`config.mk`:
```
export PLATFORM = asap7
export DESIGN_NAME = mem_debug_arbiter_flat
export DESIGN_NICKNAME = d
export VERILOG_FILES = /design/src/rtl/mips_pkg.sv /design/src/rtl/mem_debug_arbiter_if.sv /design/src/rtl/dump_addr_gen.sv /design/src/rtl/mem_debug_arbiter.sv /design/src/flat_wrapper.sv
export SDC_FILE = /design/constraint.sdc
export NUM_CORES = 1
export LEC_CHECK = 0
export ABC_AREA = 1
export BUFFER_PORTS_ARGS = -buffer_cell BUFx2_ASAP7_75t_R
export CAP_MARGIN = 25
export CORE_ASPECT_RATIO = 0.9
export CORE_MARGIN = 2
export CORE_UTILIZATION = 40
export CORNER = BC
export CTS_CLUSTER_DIAMETER = 10
export CTS_CLUSTER_SIZE = 14
export DETAILED_ROUTE_END_ITERATION = 12
export SYNTH_ARGS = -nofsm -noshare
export SYNTH_HDL_FRONTEND = slang
export SYNTH_SLANG_ARGS = --single-unit
```
`constraint.sdc`:
```
# times in ps, capacitances in fF
create_clock -name clk -period 530 [get_ports clk]
set_clock_uncertainty 20 [all_clocks]
set_input_delay 53 -clock clk [delete_from_list [all_inputs] [get_ports clk]]
set_output_delay 53 -clock clk [all_outputs]
set_load 1 [all_outputs]
```
`src/rtl/mips_pkg.sv`:
```
// Shared encodings for the MEM-stage data-memory port and the debug dump sequencer.
package mips_pkg;

    typedef enum logic [2:0] {
        ST_IDLE  = 3'd0,
        ST_DRAIN = 3'd1,
        ST_ISSUE = 3'd2,
        ST_WAIT  = 3'd3,
        ST_SEND  = 3'd4,
        ST_DONE  = 3'd5
    } dump_state_e;

    typedef enum logic [1:0] {
        RW_NONE    = 2'b00,
        RW_WRITE   = 2'b01,
        RW_READ    = 2'b10,
        RW_ILLEGAL = 2'b11
    } mem_rw_e;

    localparam logic [1:0] LEN_WORD = 2'b00;

    // The illegal request code is never allowed onto the memory port.
    function automatic logic [1:0] legal_rw(input logic [1:0] rw);
        return (rw == RW_ILLEGAL) ? RW_NONE : rw;
    endfunction

endpackage

```
`src/rtl/mem_debug_arbiter_if.sv`:
```
// Bus bundle around the arbiter: MEM-stage request, dump command, data-memory port, debug stream.
interface mem_debug_arbiter_if #(
    parameter int CNT_W = 16
) ();
    logic [1:0]       pipe_rw;
    logic [31:0]      pipe_addr;
    logic [31:0]      pipe_wdata;
    logic [1:0]       pipe_len;

    logic             dump_start;
    logic [31:0]      dump_base;
    logic [CNT_W-1:0] dump_count;

    logic [1:0]       mem_rw;
    logic [31:0]      mem_addr;
    logic [31:0]      mem_wdata;
    logic [1:0]       mem_len;
    logic [31:0]      mem_rdata;

    logic             dbg_valid;
    logic [31:0]      dbg_data;
    logic             dbg_ready;

    // master: the arbiter itself; slave: pipeline, memory and debug unit around it.
    modport master (
        input  pipe_rw, pipe_addr, pipe_wdata, pipe_len,
        input  dump_start, dump_base, dump_count,
        input  mem_rdata, dbg_ready,
        output mem_rw, mem_addr, mem_wdata, mem_len,
        output dbg_valid, dbg_data
    );

    modport slave (
        output pipe_rw, pipe_addr, pipe_wdata, pipe_len,
        output dump_start, dump_base, dump_count,
        output mem_rdata, dbg_ready,
        input  mem_rw, mem_addr, mem_wdata, mem_len,
        input  dbg_valid, dbg_data
    );
endinterface

```
`src/rtl/dump_addr_gen.sv`:
```
// Dump address generator: latches base/count, walks a word index, flags the final word.
module dump_addr_gen #(
    parameter int CNT_W     = 16,
    parameter int ADDR_STEP = 4
) (
    input  logic             clk,
    input  logic             rst,
    input  logic             load,
    input  logic             incr,
    input  logic [31:0]      base_in,
    input  logic [CNT_W-1:0] count_in,
    output logic [31:0]      addr,
    output logic             last
);
    localparam logic [31:0] STEP = 32'(ADDR_STEP);

    logic [31:0]      base_q,  base_d;
    logic [CNT_W-1:0] count_q, count_d;
    logic [CNT_W-1:0] index_q, index_d;

    always_comb begin
        base_d  = base_q;
        count_d = count_q;
        index_d = index_q;
        if (load) begin
            base_d  = base_in;
            count_d = count_in;
            index_d = '0;
        end else if (incr) begin
            index_d = index_q + CNT_W'(1);
        end
    end

    always_ff @(negedge clk or posedge rst) begin
        if (rst) begin
            base_q  <= '0;
            count_q <= '0;
            index_q <= '0;
        end else begin
            base_q  <= base_d;
            count_q <= count_d;
            index_q <= index_d;
        end
    end

    // 32-bit arithmetic: a dump running past the top of memory wraps to address 0.
    assign addr = base_q + (32'(index_q) * STEP);
    assign last = (index_q == (count_q - CNT_W'(1)));

endmodule

```
`src/rtl/mem_debug_arbiter.sv`:
```
// Shares the MEM-stage data-memory port between the pipeline and a debug memory dump.
module mem_debug_arbiter
    import mips_pkg::*;
#(
    parameter int CNT_W     = 16,
    parameter int ADDR_STEP = 4
) (
    input  logic                clk,
    input  logic                rst,
    mem_debug_arbiter_if.master bus,
    output logic                stall,
    output logic                dump_busy,
    output logic                dump_done,
    output logic                err_conflict
);
    dump_state_e state_q, state_d;
    logic [31:0] dbg_data_q, dbg_data_d;
    logic        err_conflict_q, err_conflict_d;

    logic        gen_load;
    logic        gen_incr;
    logic        gen_last;
    logic [31:0] gen_addr;
    logic        pipe_req;

    dump_addr_gen #(
        .CNT_W     (CNT_W),
        .ADDR_STEP (ADDR_STEP)
    ) u_addr_gen (
        .clk      (clk),
        .rst      (rst),
        .load     (gen_load),
        .incr     (gen_incr),
        .base_in  (bus.dump_base),
        .count_in (bus.dump_count),
        .addr     (gen_addr),
        .last     (gen_last)
    );

    assign pipe_req = (bus.pipe_rw != RW_NONE);

    always_comb begin
        state_d        = state_q;
        dbg_data_d     = dbg_data_q;
        err_conflict_d = err_conflict_q;
        gen_load       = 1'b0;
        gen_incr       = 1'b0;
        bus.mem_rw     = RW_NONE;
        bus.mem_addr   = bus.pipe_addr;
        bus.mem_wdata  = bus.pipe_wdata;
        bus.mem_len    = bus.pipe_len;

        unique case (state_q)
            ST_IDLE: begin
                bus.mem_rw = legal_rw(bus.pipe_rw);
                if (bus.dump_start) begin
                    if (bus.dump_count != '0) begin
                        gen_load = 1'b1;
                        state_d  = ST_DRAIN;
                    end else begin
                        state_d  = ST_DONE;
                    end
                end
            end
            // The pipeline is already frozen, but the access sitting in MEM still completes.
            ST_DRAIN: begin
                bus.mem_rw = legal_rw(bus.pipe_rw);
                state_d    = ST_ISSUE;
            end
            ST_ISSUE: begin
                bus.mem_rw    = RW_READ;
                bus.mem_addr  = gen_addr;
                bus.mem_wdata = '0;
                bus.mem_len   = LEN_WORD;
                if (pipe_req) err_conflict_d = 1'b1;
                state_d = ST_WAIT;
            end
            ST_WAIT: begin
                dbg_data_d = bus.mem_rdata;
                if (pipe_req) err_conflict_d = 1'b1;
                state_d = ST_SEND;
            end
            ST_SEND: begin
                if (pipe_req) err_conflict_d = 1'b1;
                if (bus.dbg_ready) begin
                    if (gen_last) begin
                        state_d = ST_DONE;
                    end else begin
                        gen_incr = 1'b1;
                        state_d  = ST_ISSUE;
                    end
                end
            end
            ST_DONE: begin
                state_d = ST_IDLE;
            end
            default: begin
                state_d = ST_IDLE;
            end
        endcase
    end

    always_ff @(negedge clk or posedge rst) begin
        if (rst) begin
            state_q        <= ST_IDLE;
            dbg_data_q     <= '0;
            err_conflict_q <= 1'b0;
        end else begin
            state_q        <= state_d;
            dbg_data_q     <= dbg_data_d;
            err_conflict_q <= err_conflict_d;
        end
    end

    // Status decodes straight off the state register so reset takes effect immediately.
    assign bus.dbg_valid = (state_q == ST_SEND);
    assign bus.dbg_data  = dbg_data_q;
    assign stall         = (state_q == ST_DRAIN) || (state_q == ST_ISSUE) ||
                           (state_q == ST_WAIT)  || (state_q == ST_SEND);
    assign dump_busy     = (state_q != ST_IDLE);
    assign dump_done     = (state_q == ST_DONE);
    assign err_conflict  = err_conflict_q;

endmodule

```
`src/flat_wrapper.sv`:
```
// flat-port wrapper written by rule: the top's interface ports become plain ports
module mem_debug_arbiter_flat import mips_pkg::*;
#(
    parameter int CNT_W     = 16,
    parameter int ADDR_STEP = 4
)
  (clk, rst, stall, dump_busy, dump_done, err_conflict, bus_pipe_rw, bus_pipe_addr, bus_pipe_wdata, bus_pipe_len, bus_dump_start, bus_dump_base, bus_dump_count, bus_mem_rdata, bus_dbg_ready, bus_mem_rw, bus_mem_addr, bus_mem_wdata, bus_mem_len, bus_dbg_valid, bus_dbg_data);
  mem_debug_arbiter_if #(.CNT_W(CNT_W)) bus_i ();
  input  logic clk;
  input  logic rst;
  output logic stall;
  output logic dump_busy;
  output logic dump_done;
  output logic err_conflict;
  input wire logic [$bits(bus_i.pipe_rw)-1:0] bus_pipe_rw;
  input wire logic [$bits(bus_i.pipe_addr)-1:0] bus_pipe_addr;
  input wire logic [$bits(bus_i.pipe_wdata)-1:0] bus_pipe_wdata;
  input wire logic [$bits(bus_i.pipe_len)-1:0] bus_pipe_len;
  input wire logic [$bits(bus_i.dump_start)-1:0] bus_dump_start;
  input wire logic [$bits(bus_i.dump_base)-1:0] bus_dump_base;
  input wire logic [$bits(bus_i.dump_count)-1:0] bus_dump_count;
  input wire logic [$bits(bus_i.mem_rdata)-1:0] bus_mem_rdata;
  input wire logic [$bits(bus_i.dbg_ready)-1:0] bus_dbg_ready;
  output wire logic [$bits(bus_i.mem_rw)-1:0] bus_mem_rw;
  output wire logic [$bits(bus_i.mem_addr)-1:0] bus_mem_addr;
  output wire logic [$bits(bus_i.mem_wdata)-1:0] bus_mem_wdata;
  output wire logic [$bits(bus_i.mem_len)-1:0] bus_mem_len;
  output wire logic [$bits(bus_i.dbg_valid)-1:0] bus_dbg_valid;
  output wire logic [$bits(bus_i.dbg_data)-1:0] bus_dbg_data;
  assign bus_i.pipe_rw = bus_pipe_rw;
  assign bus_i.pipe_addr = bus_pipe_addr;
  assign bus_i.pipe_wdata = bus_pipe_wdata;
  assign bus_i.pipe_len = bus_pipe_len;
  assign bus_i.dump_start = bus_dump_start;
  assign bus_i.dump_base = bus_dump_base;
  assign bus_i.dump_count = bus_dump_count;
  assign bus_i.mem_rdata = bus_mem_rdata;
  assign bus_i.dbg_ready = bus_dbg_ready;
  assign bus_mem_rw = bus_i.mem_rw;
  assign bus_mem_addr = bus_i.mem_addr;
  assign bus_mem_wdata = bus_i.mem_wdata;
  assign bus_mem_len = bus_i.mem_len;
  assign bus_dbg_valid = bus_i.dbg_valid;
  assign bus_dbg_data = bus_i.dbg_data;
  mem_debug_arbiter #(.CNT_W(CNT_W), .ADDR_STEP(ADDR_STEP)) u_core (.clk(clk), .rst(rst), .bus(bus_i), .stall(stall), .dump_busy(dump_busy), .dump_done(dump_done), .err_conflict(err_conflict));
endmodule
```
==> metrics, run 1 <==
status finished with violations; failing checks negative setup slack; ratio of cells with drive above 1 in the final layout 40.80%; worst skew pair latency 64 ps; chip height 20.18 µm; # port buffers 256; core region area 284.7 µm²; slew margin rel. 32.98%; RSZ-0062 raised after global routing yes; H-tree levels 3; first-pass GRT wire length 4771 µm; RR Endpoint u_core.u_addr_gen.index_q[2]; Die X 21.97 µm; fin area 166.0 µm²; post-synth cell types 35; CTS Sinks 100; final slew viol count 0; Switching Fraction 42.80%; most frequent cells in the layout INVx1 (231), BUFx2 (191), BUFx3 (155), AO21x1 (124), NOR2x1 (116); commonest non-fill, non-tap cell in the layout INVx1; via count 9952; Cell Pwr Density 14710 nW/µm²; Reg2Reg Depth 13; Power Internal 1.397 mW; Post-Syn Instances 953; post-synthesis sequential area ratio 32.60%; DR iter-0 viols 135; CTS max path bufs 2; GPL Wtd Cong 0.5613; TritonCTS buffer count 9; DRC viols 0; cell area after synthesis 116.3 µm²; Clock power frac 13.4%; Setup crit end kind primary output; worst hold start u_core.err_conflict; TNS Setup -3063 ps; Peak VDD IR 3.686 mV; xor/xnor cell area share of the yosys netlist 8.964%; Worst-path clk slew 10 ps; WP data arrival 553 ps; simple-gate area share of the yosys netlist 32.31%; Area Overhead vs Synth 42.75%; leakage 104.7 nW; Synth warnings 1; crit-path max cell delay 48 ps; antenna cells 0; Core Util, Final 58.30%; DP Wirelength 2541 µm; drt pass-1 iters 4; CP required 457 ps; CP max FO 3; CTS tree built; combinational power share 64.6%; Seq cells post-synth 100; Site Rows 59; CP Class reg2out; complex-gate fraction of the synthesized area 17.44%; final hold viol count 0; Final nets 1670; worst hold path type reg2reg; Avg Inst Size Synth 0.1220 µm²; die area 443.3 µm²; GRT Overall Usage 8.292%; final worst slack -95.87 ps; worst slew pin tran 214.5 ps; root buffer cell BUFx4; Worst Hold Depth 2; Critical Path Slowest Stage Cell DFFASRHQNx1; worst path cell trace NOR2x2 > FAx1 > NOR2x1 > AO21x2 > NAND3x1 > AOI21x1 > OAI21x1 > XOR2x2 > AO21x1 > BUFx3; # setup viols final 67; Min-Delay Endpoint u_core.err_conflict; Starting Density 40.84%; Via density 6.068; FF-to-FF Start u_core.u_addr_gen.count_q[1]; global route overflow 0; Antenna Nets Post-Route 0; routed length per placed instance 1.955 µm; largest net degree at the start of global routing 66; MaxCap Viol Count 0; sequential power share 22.1%; synthesized-area fraction occupied by adder cells 0.5140%; switching power of the nets 1.045 mW; vias in the first global route 9313; DRT Wirelength 3206 µm; CP startpoint kind flop; Area after DPL 149.9 µm²; largest family of logic cells by synthesized area simple AND/OR/NAND/NOR gates; # IOs 257; R2R Setup Slk 206 ps
## per-layer routing
metal  vias up  routed length [µm]  GRT usage, %
M6           0                   0             0
M2        5132                1241         18.30
M3         594                1352         14.43
M4         203                 399         4.522
M5           0                 213         3.915
M7           -                   0             0
M1        4023                   -             -
## worst max-delay path, delay by kind of cell (launching register included)
kind | cells | cell delay [ps]
buffers and inverters | 1 | 13
DFF | 1 | 48
AOI/OAI and AO/OA | 4 | 66
adders and majority gates | 1 | 27
xor gates and xnor gates | 1 | 26
and+or+nand+nor | 3 | 43
## state kept, by name, indices dropped and copies added (netlist names)
name	cells
u_core.bus.dbg_data	32
u_core.u_addr_gen.base_q	32
u_core.u_addr_gen.index_q	16
u_core.err_conflict	1
u_core.state_q	3
u_core.u_addr_gen.count_q	16
## cells in the mapped netlist
library cell  instances  area, µm²
DFFASRHQNx1         100      37.91
AOI22x1               1     0.1458
NAND2x2              24      3.499
XNOR2x2              14      2.245
INVx1               140      6.124
BUFx4f                2     0.2333
AO32x1                1     0.1166
AND2x2               76      6.648
OR5x1                 2     0.2333
AOI21x1              30      3.499
AND5x1                1     0.1166
NOR2x2                4     0.5832
BUFx4                 1     0.1021
OA211x2               2     0.2333
BUFx2                36      2.624
OR3x1                 1    0.08748
OR2x2                 4     0.3499
NOR2x1              118      10.32
NAND2x1              85      7.436
AND4x1                3     0.3062
XOR2x2               51      8.179
AO21x1              126      11.02
OR4x1                 9     0.9185
FAx1                  1     0.2041
TIEHIx1               1    0.04374
AND3x1               52      4.549
NAND3x1              11      1.764
MAJx2                 3     0.3937
NOR3x1                4     0.6415
OAI21x1              34      3.966
AOI211x1              1     0.1750
OR4x2                 1     0.1166
OA21x2               11      1.123
BUFx12f               1     0.2624
INVx2                 2     0.1166
## how the worst max path moves through the flow
| stage | end | startpoint | slack (ps) |
|---|---|---|---|
| after global placement | bus_mem_addr[26] | u_core.u_addr_gen.base_q[2] | -31 |
| after detailed placement | bus_mem_addr[26] | u_core.u_addr_gen.base_q[2] | -33 |
| final | bus_mem_addr[26] | u_core.u_addr_gen.base_q[2] | -96 |
| after global routing | bus_mem_addr[26] | u_core.u_addr_gen.base_q[2] | -111 |
| after CTS | bus_mem_addr[26] | u_core.u_addr_gen.base_q[2] | -98 |
| after floorplan | bus_mem_addr[26] | u_core.u_addr_gen.index_q[1] | -26 |
## power groups by stage
stage                     Sequential, mW  Clock [mW]  Combinational [mW]
after CTS                          0.541       0.329                1.48
after detailed placement           0.544      0.0568                1.41
final                              0.540       0.326                1.58
after floorplan                    0.546      0.0568                1.03
after global routing               0.548       0.354                1.65
after global placement             0.544      0.0568                1.40
## timing repair
action / in CTS / in global routing
gates resized for setup: 79 / 93
hold buffers: 0 / 0
endpoints found under the setup margin: 67 / 69
gates cloned: 5 / 4
setup buffers: 10 / 10
pin swaps: 29 / 41
## layout make-up
cell class	count	area [µm²]
Fill cell	1654	118.7
Multi-Input combinational cell	670	70.98
Tap cell	118	3.441
Clock buffer	10	1.356
Clock inverter	106	5.890
Timing Repair Buffer	395	35.68
Sequential cell	100	37.91
Inverter	141	6.386
Tie cell	100	4.374
## cells by family after synthesis
| family | Yosys count |
|---|---|
| adders and majority gates | 4 |
| xor gates and xnor gates | 65 |
| and+or+nand+nor | 395 |
| buffers and inverters | 182 |
| other | 1 |
| DFF | 100 |
| AOI/OAI and AO/OA | 206 |
## per-stage QoR
step | power, mW | std cells | hold slack [ps] | worst slack, ps
floorplan | 1.632 | 1052 | 26.66 | -25.62
global route | 2.551 | 1640 | 28.22 | -110.8
finish | 2.443 | 1640 | 26.38 | -95.87
global placement | 2.003 | 1497 | 26.18 | -31.16
CTS | 2.352 | 1627 | 26.78 | -97.67
detailed placement | 2.010 | 1497 | 26.53 | -32.97
No activity file was read; power rests on OpenSTA's default activity.
==> run 2: changes to the inputs <==
--- a/config.mk
+++ b/config.mk
@@ -9,7 +9,6 @@
 export BUFFER_PORTS_ARGS = -buffer_cell BUFx2_ASAP7_75t_R
 export CAP_MARGIN = 25
 export CORE_ASPECT_RATIO = 0.9
-export CORE_MARGIN = 2
 export CORE_UTILIZATION = 40
 export CORNER = BC
 export CTS_CLUSTER_DIAMETER = 10
==> run 2 against run 1 <==
The flow still finishes with violations (negative setup slack). Die area fell by 18%. Global-route usage increased by 1.1 points. First-iteration DRC count rose by 39%. Critical path type unchanged. Critical endpoint unchanged.
==> metrics, run 2 (synthesis gave the netlist of run 1 again) <==
worst slew pin tran 226.1 ps (+11.61 ps); H-tree levels 3 (unchanged); Site Rows 59 (unchanged); Worst Hold Depth 2 (unchanged); Area Overhead vs Synth 43.68%; Worst setup startpoint u_core.u_addr_gen.base_q[2]; FILL cells 1637 (-1.0%); CP Class reg2out; DP Wirelength 2272 µm (-11%); DR iter-0 viols 187 (+39%); Min-Delay Endpoint u_core.err_conflict; CP max FO 3 (unchanged); Core Util, Final 58.51% (+0.20 points); core region area 285.6 µm² (+0.30%); Peak VDD IR 3.300 mV (-10%); DRC viols 0 (unchanged); antenna cells 0 (unchanged); R2R Setup Slk 199 ps (-7 ps); switching power of the nets 1.047 mW (+0.14%); combinational power share 65.2% (+0.6 points); hold slack 26.10 ps (-0.2781 ps); final worst slack -94.85 ps (+1.019 ps); CP required 457 ps (about the same); RR Endpoint u_core.u_addr_gen.index_q[2]; via count 9850 (-1.0%); largest net degree at the start of global routing 66 (unchanged); Via density 5.962 (-1.7%); commonest non-fill, non-tap cell in the layout INVx1; Switching Fraction 42.81% (about the same); slew margin rel. 29.35% (-3.6 points); Die X 19.97 µm (-9.1%); CP startpoint kind flop; GPL Wtd Cong 0.5488 (-2.2%); failing checks negative setup slack; Power Internal 1.399 mW (about the same); final slew viol count 0 (unchanged); CTS tree built; RSZ-0062 raised after global routing yes; # port buffers 256 (unchanged); FF-to-FF Start u_core.u_addr_gen.count_q[1]; CTS max path bufs 2 (unchanged); vias in the first global route 9549 (+2.5%); worst hold path type reg2reg; # setup viols final 68 (+1.5%); Clock power frac 12.8% (-0.6 points); drt pass-1 iters 4 (unchanged); root buffer cell BUFx4; first-pass GRT wire length 4427 µm (-7.2%); Worst-path clk slew 11 ps (about the same); final hold viol count 0 (unchanged); MaxCap Viol Count 0 (unchanged); WP data arrival 552 ps (about the same); DRT Wirelength 2902 µm (-9.5%); # IOs 257 (unchanged); GRT Overall Usage 9.393% (+1.1 points); global route overflow 0 (unchanged); Reg2Reg Depth 13 (unchanged); chip height 18.18 µm (-9.9%); ratio of cells with drive above 1 in the final layout 41.20% (+0.40 points); Final nets 1682 (+0.72%); most frequent cells in the layout INVx1 (231), BUFx2 (193), BUFx3 (165), AO21x1 (124), NOR2x1 (117); sequential power share 22.0% (about the same); CTS Sinks 100 (unchanged); Setup crit end kind primary output; Antenna Nets Post-Route 0 (unchanged); Starting Density 40.72% (-0.12 points); routed length per placed instance 1.757 µm (-10%); worst skew pair latency 67 ps (+3 ps); leakage 104.9 nW (+0.26%); Cell Pwr Density 14640 nW/µm² (-0.53%); worst hold start u_core.err_conflict; TritonCTS buffer count 9 (unchanged); die area 363.0 µm² (-18%); status finished with violations
run 2: cell types whose count changed in the layout (fill, tap and decap cells not counted), moves of 2 or more:
cell          change
AND2x2            -2
BUFx3            +10
BUFx4             -2
BUFx2             +2
AND2x4            +2
CKINVDCx6p67      +2
BUFx6f            +6
BUFx12f           -3
run 2: metrics by stage:
stage	power, mW	setup TNS, ps	setup slack (ps)	instance area [µm²]	instances
final	2.446	-3073	-94.85	167.1	1652
after global routing	2.553	-3729	-107.8	167.1	1652
after CTS	2.316	-3078	-97.81	159.8	1626
after detailed placement	2.010	-519.7	-32.83	150.1	1499
after global placement	2.002	-467.8	-29.93	150.1	1499
after floorplan	1.632	-257.3	-25.62	120.8	1052
run 2: power groups by stage:
stage	Clock [mW]	Sequential, mW	Combinational, mW
after floorplan	0.0568	0.546	1.03
after global placement	0.0568	0.543	1.40
after detailed placement	0.0568	0.543	1.41
after CTS	0.316	0.538	1.46
after global routing	0.343	0.546	1.66
final	0.313	0.537	1.60
run 2: how the worst max path moves through the flow:
stage	end	slack [ps]
2_1_floorplan	bus_mem_addr[26]	-26
3_3_place_gp	bus_mem_addr[26]	-30
3_5_place_dp	bus_mem_addr[26]	-33
4_1_cts	bus_mem_addr[26]	-98
5_1_grt	bus_mem_addr[26]	-108
6_report	bus_mem_addr[26]	-95
run 2: worst max-delay path: stages, from the launching register on:
cell and delay, ps:
DFFASRHQNx1 48, NOR2x2 14, FAx1 27, NOR2x1 15, AO21x2 23, NAND3x1 13
AOI21x1 14, OAI21x1 15, XOR2x2 26, AO21x1 13, BUFx3 12
run 2: what timing repair did:
item,CTS,global route
hold endpoints to repair,0,0
resized for setup,47,119
hold buffers,0,0
pin swaps,23,32
cloned,1,4
setup endpoints to repair,67,71
setup buffers,13,23
run 2: final cells by class:
class                      count  area [µm²]  share of cell area (%)
timing repair buffer         407       36.46                   21.82
multi-input combinational    670       71.03                   42.51
tie                          100       4.374                   2.618
clock inverter               107       6.576                   3.935
sequential                   100       37.91                   22.69
clock buffer                   9      0.9185                  0.5497
tap                          118       3.441                   2.059
inverter                     141       6.371                   3.813
run 2: metal layers:
layer  GRT usage (%)  wire [µm]  part of all wire [%]
M5             3.448        152                   5.2
M7                 0          0                     0
M3             16.97       1254                    43
M6                 0          0                     0
M2             21.36       1169                    40
M4             4.686        326                    11
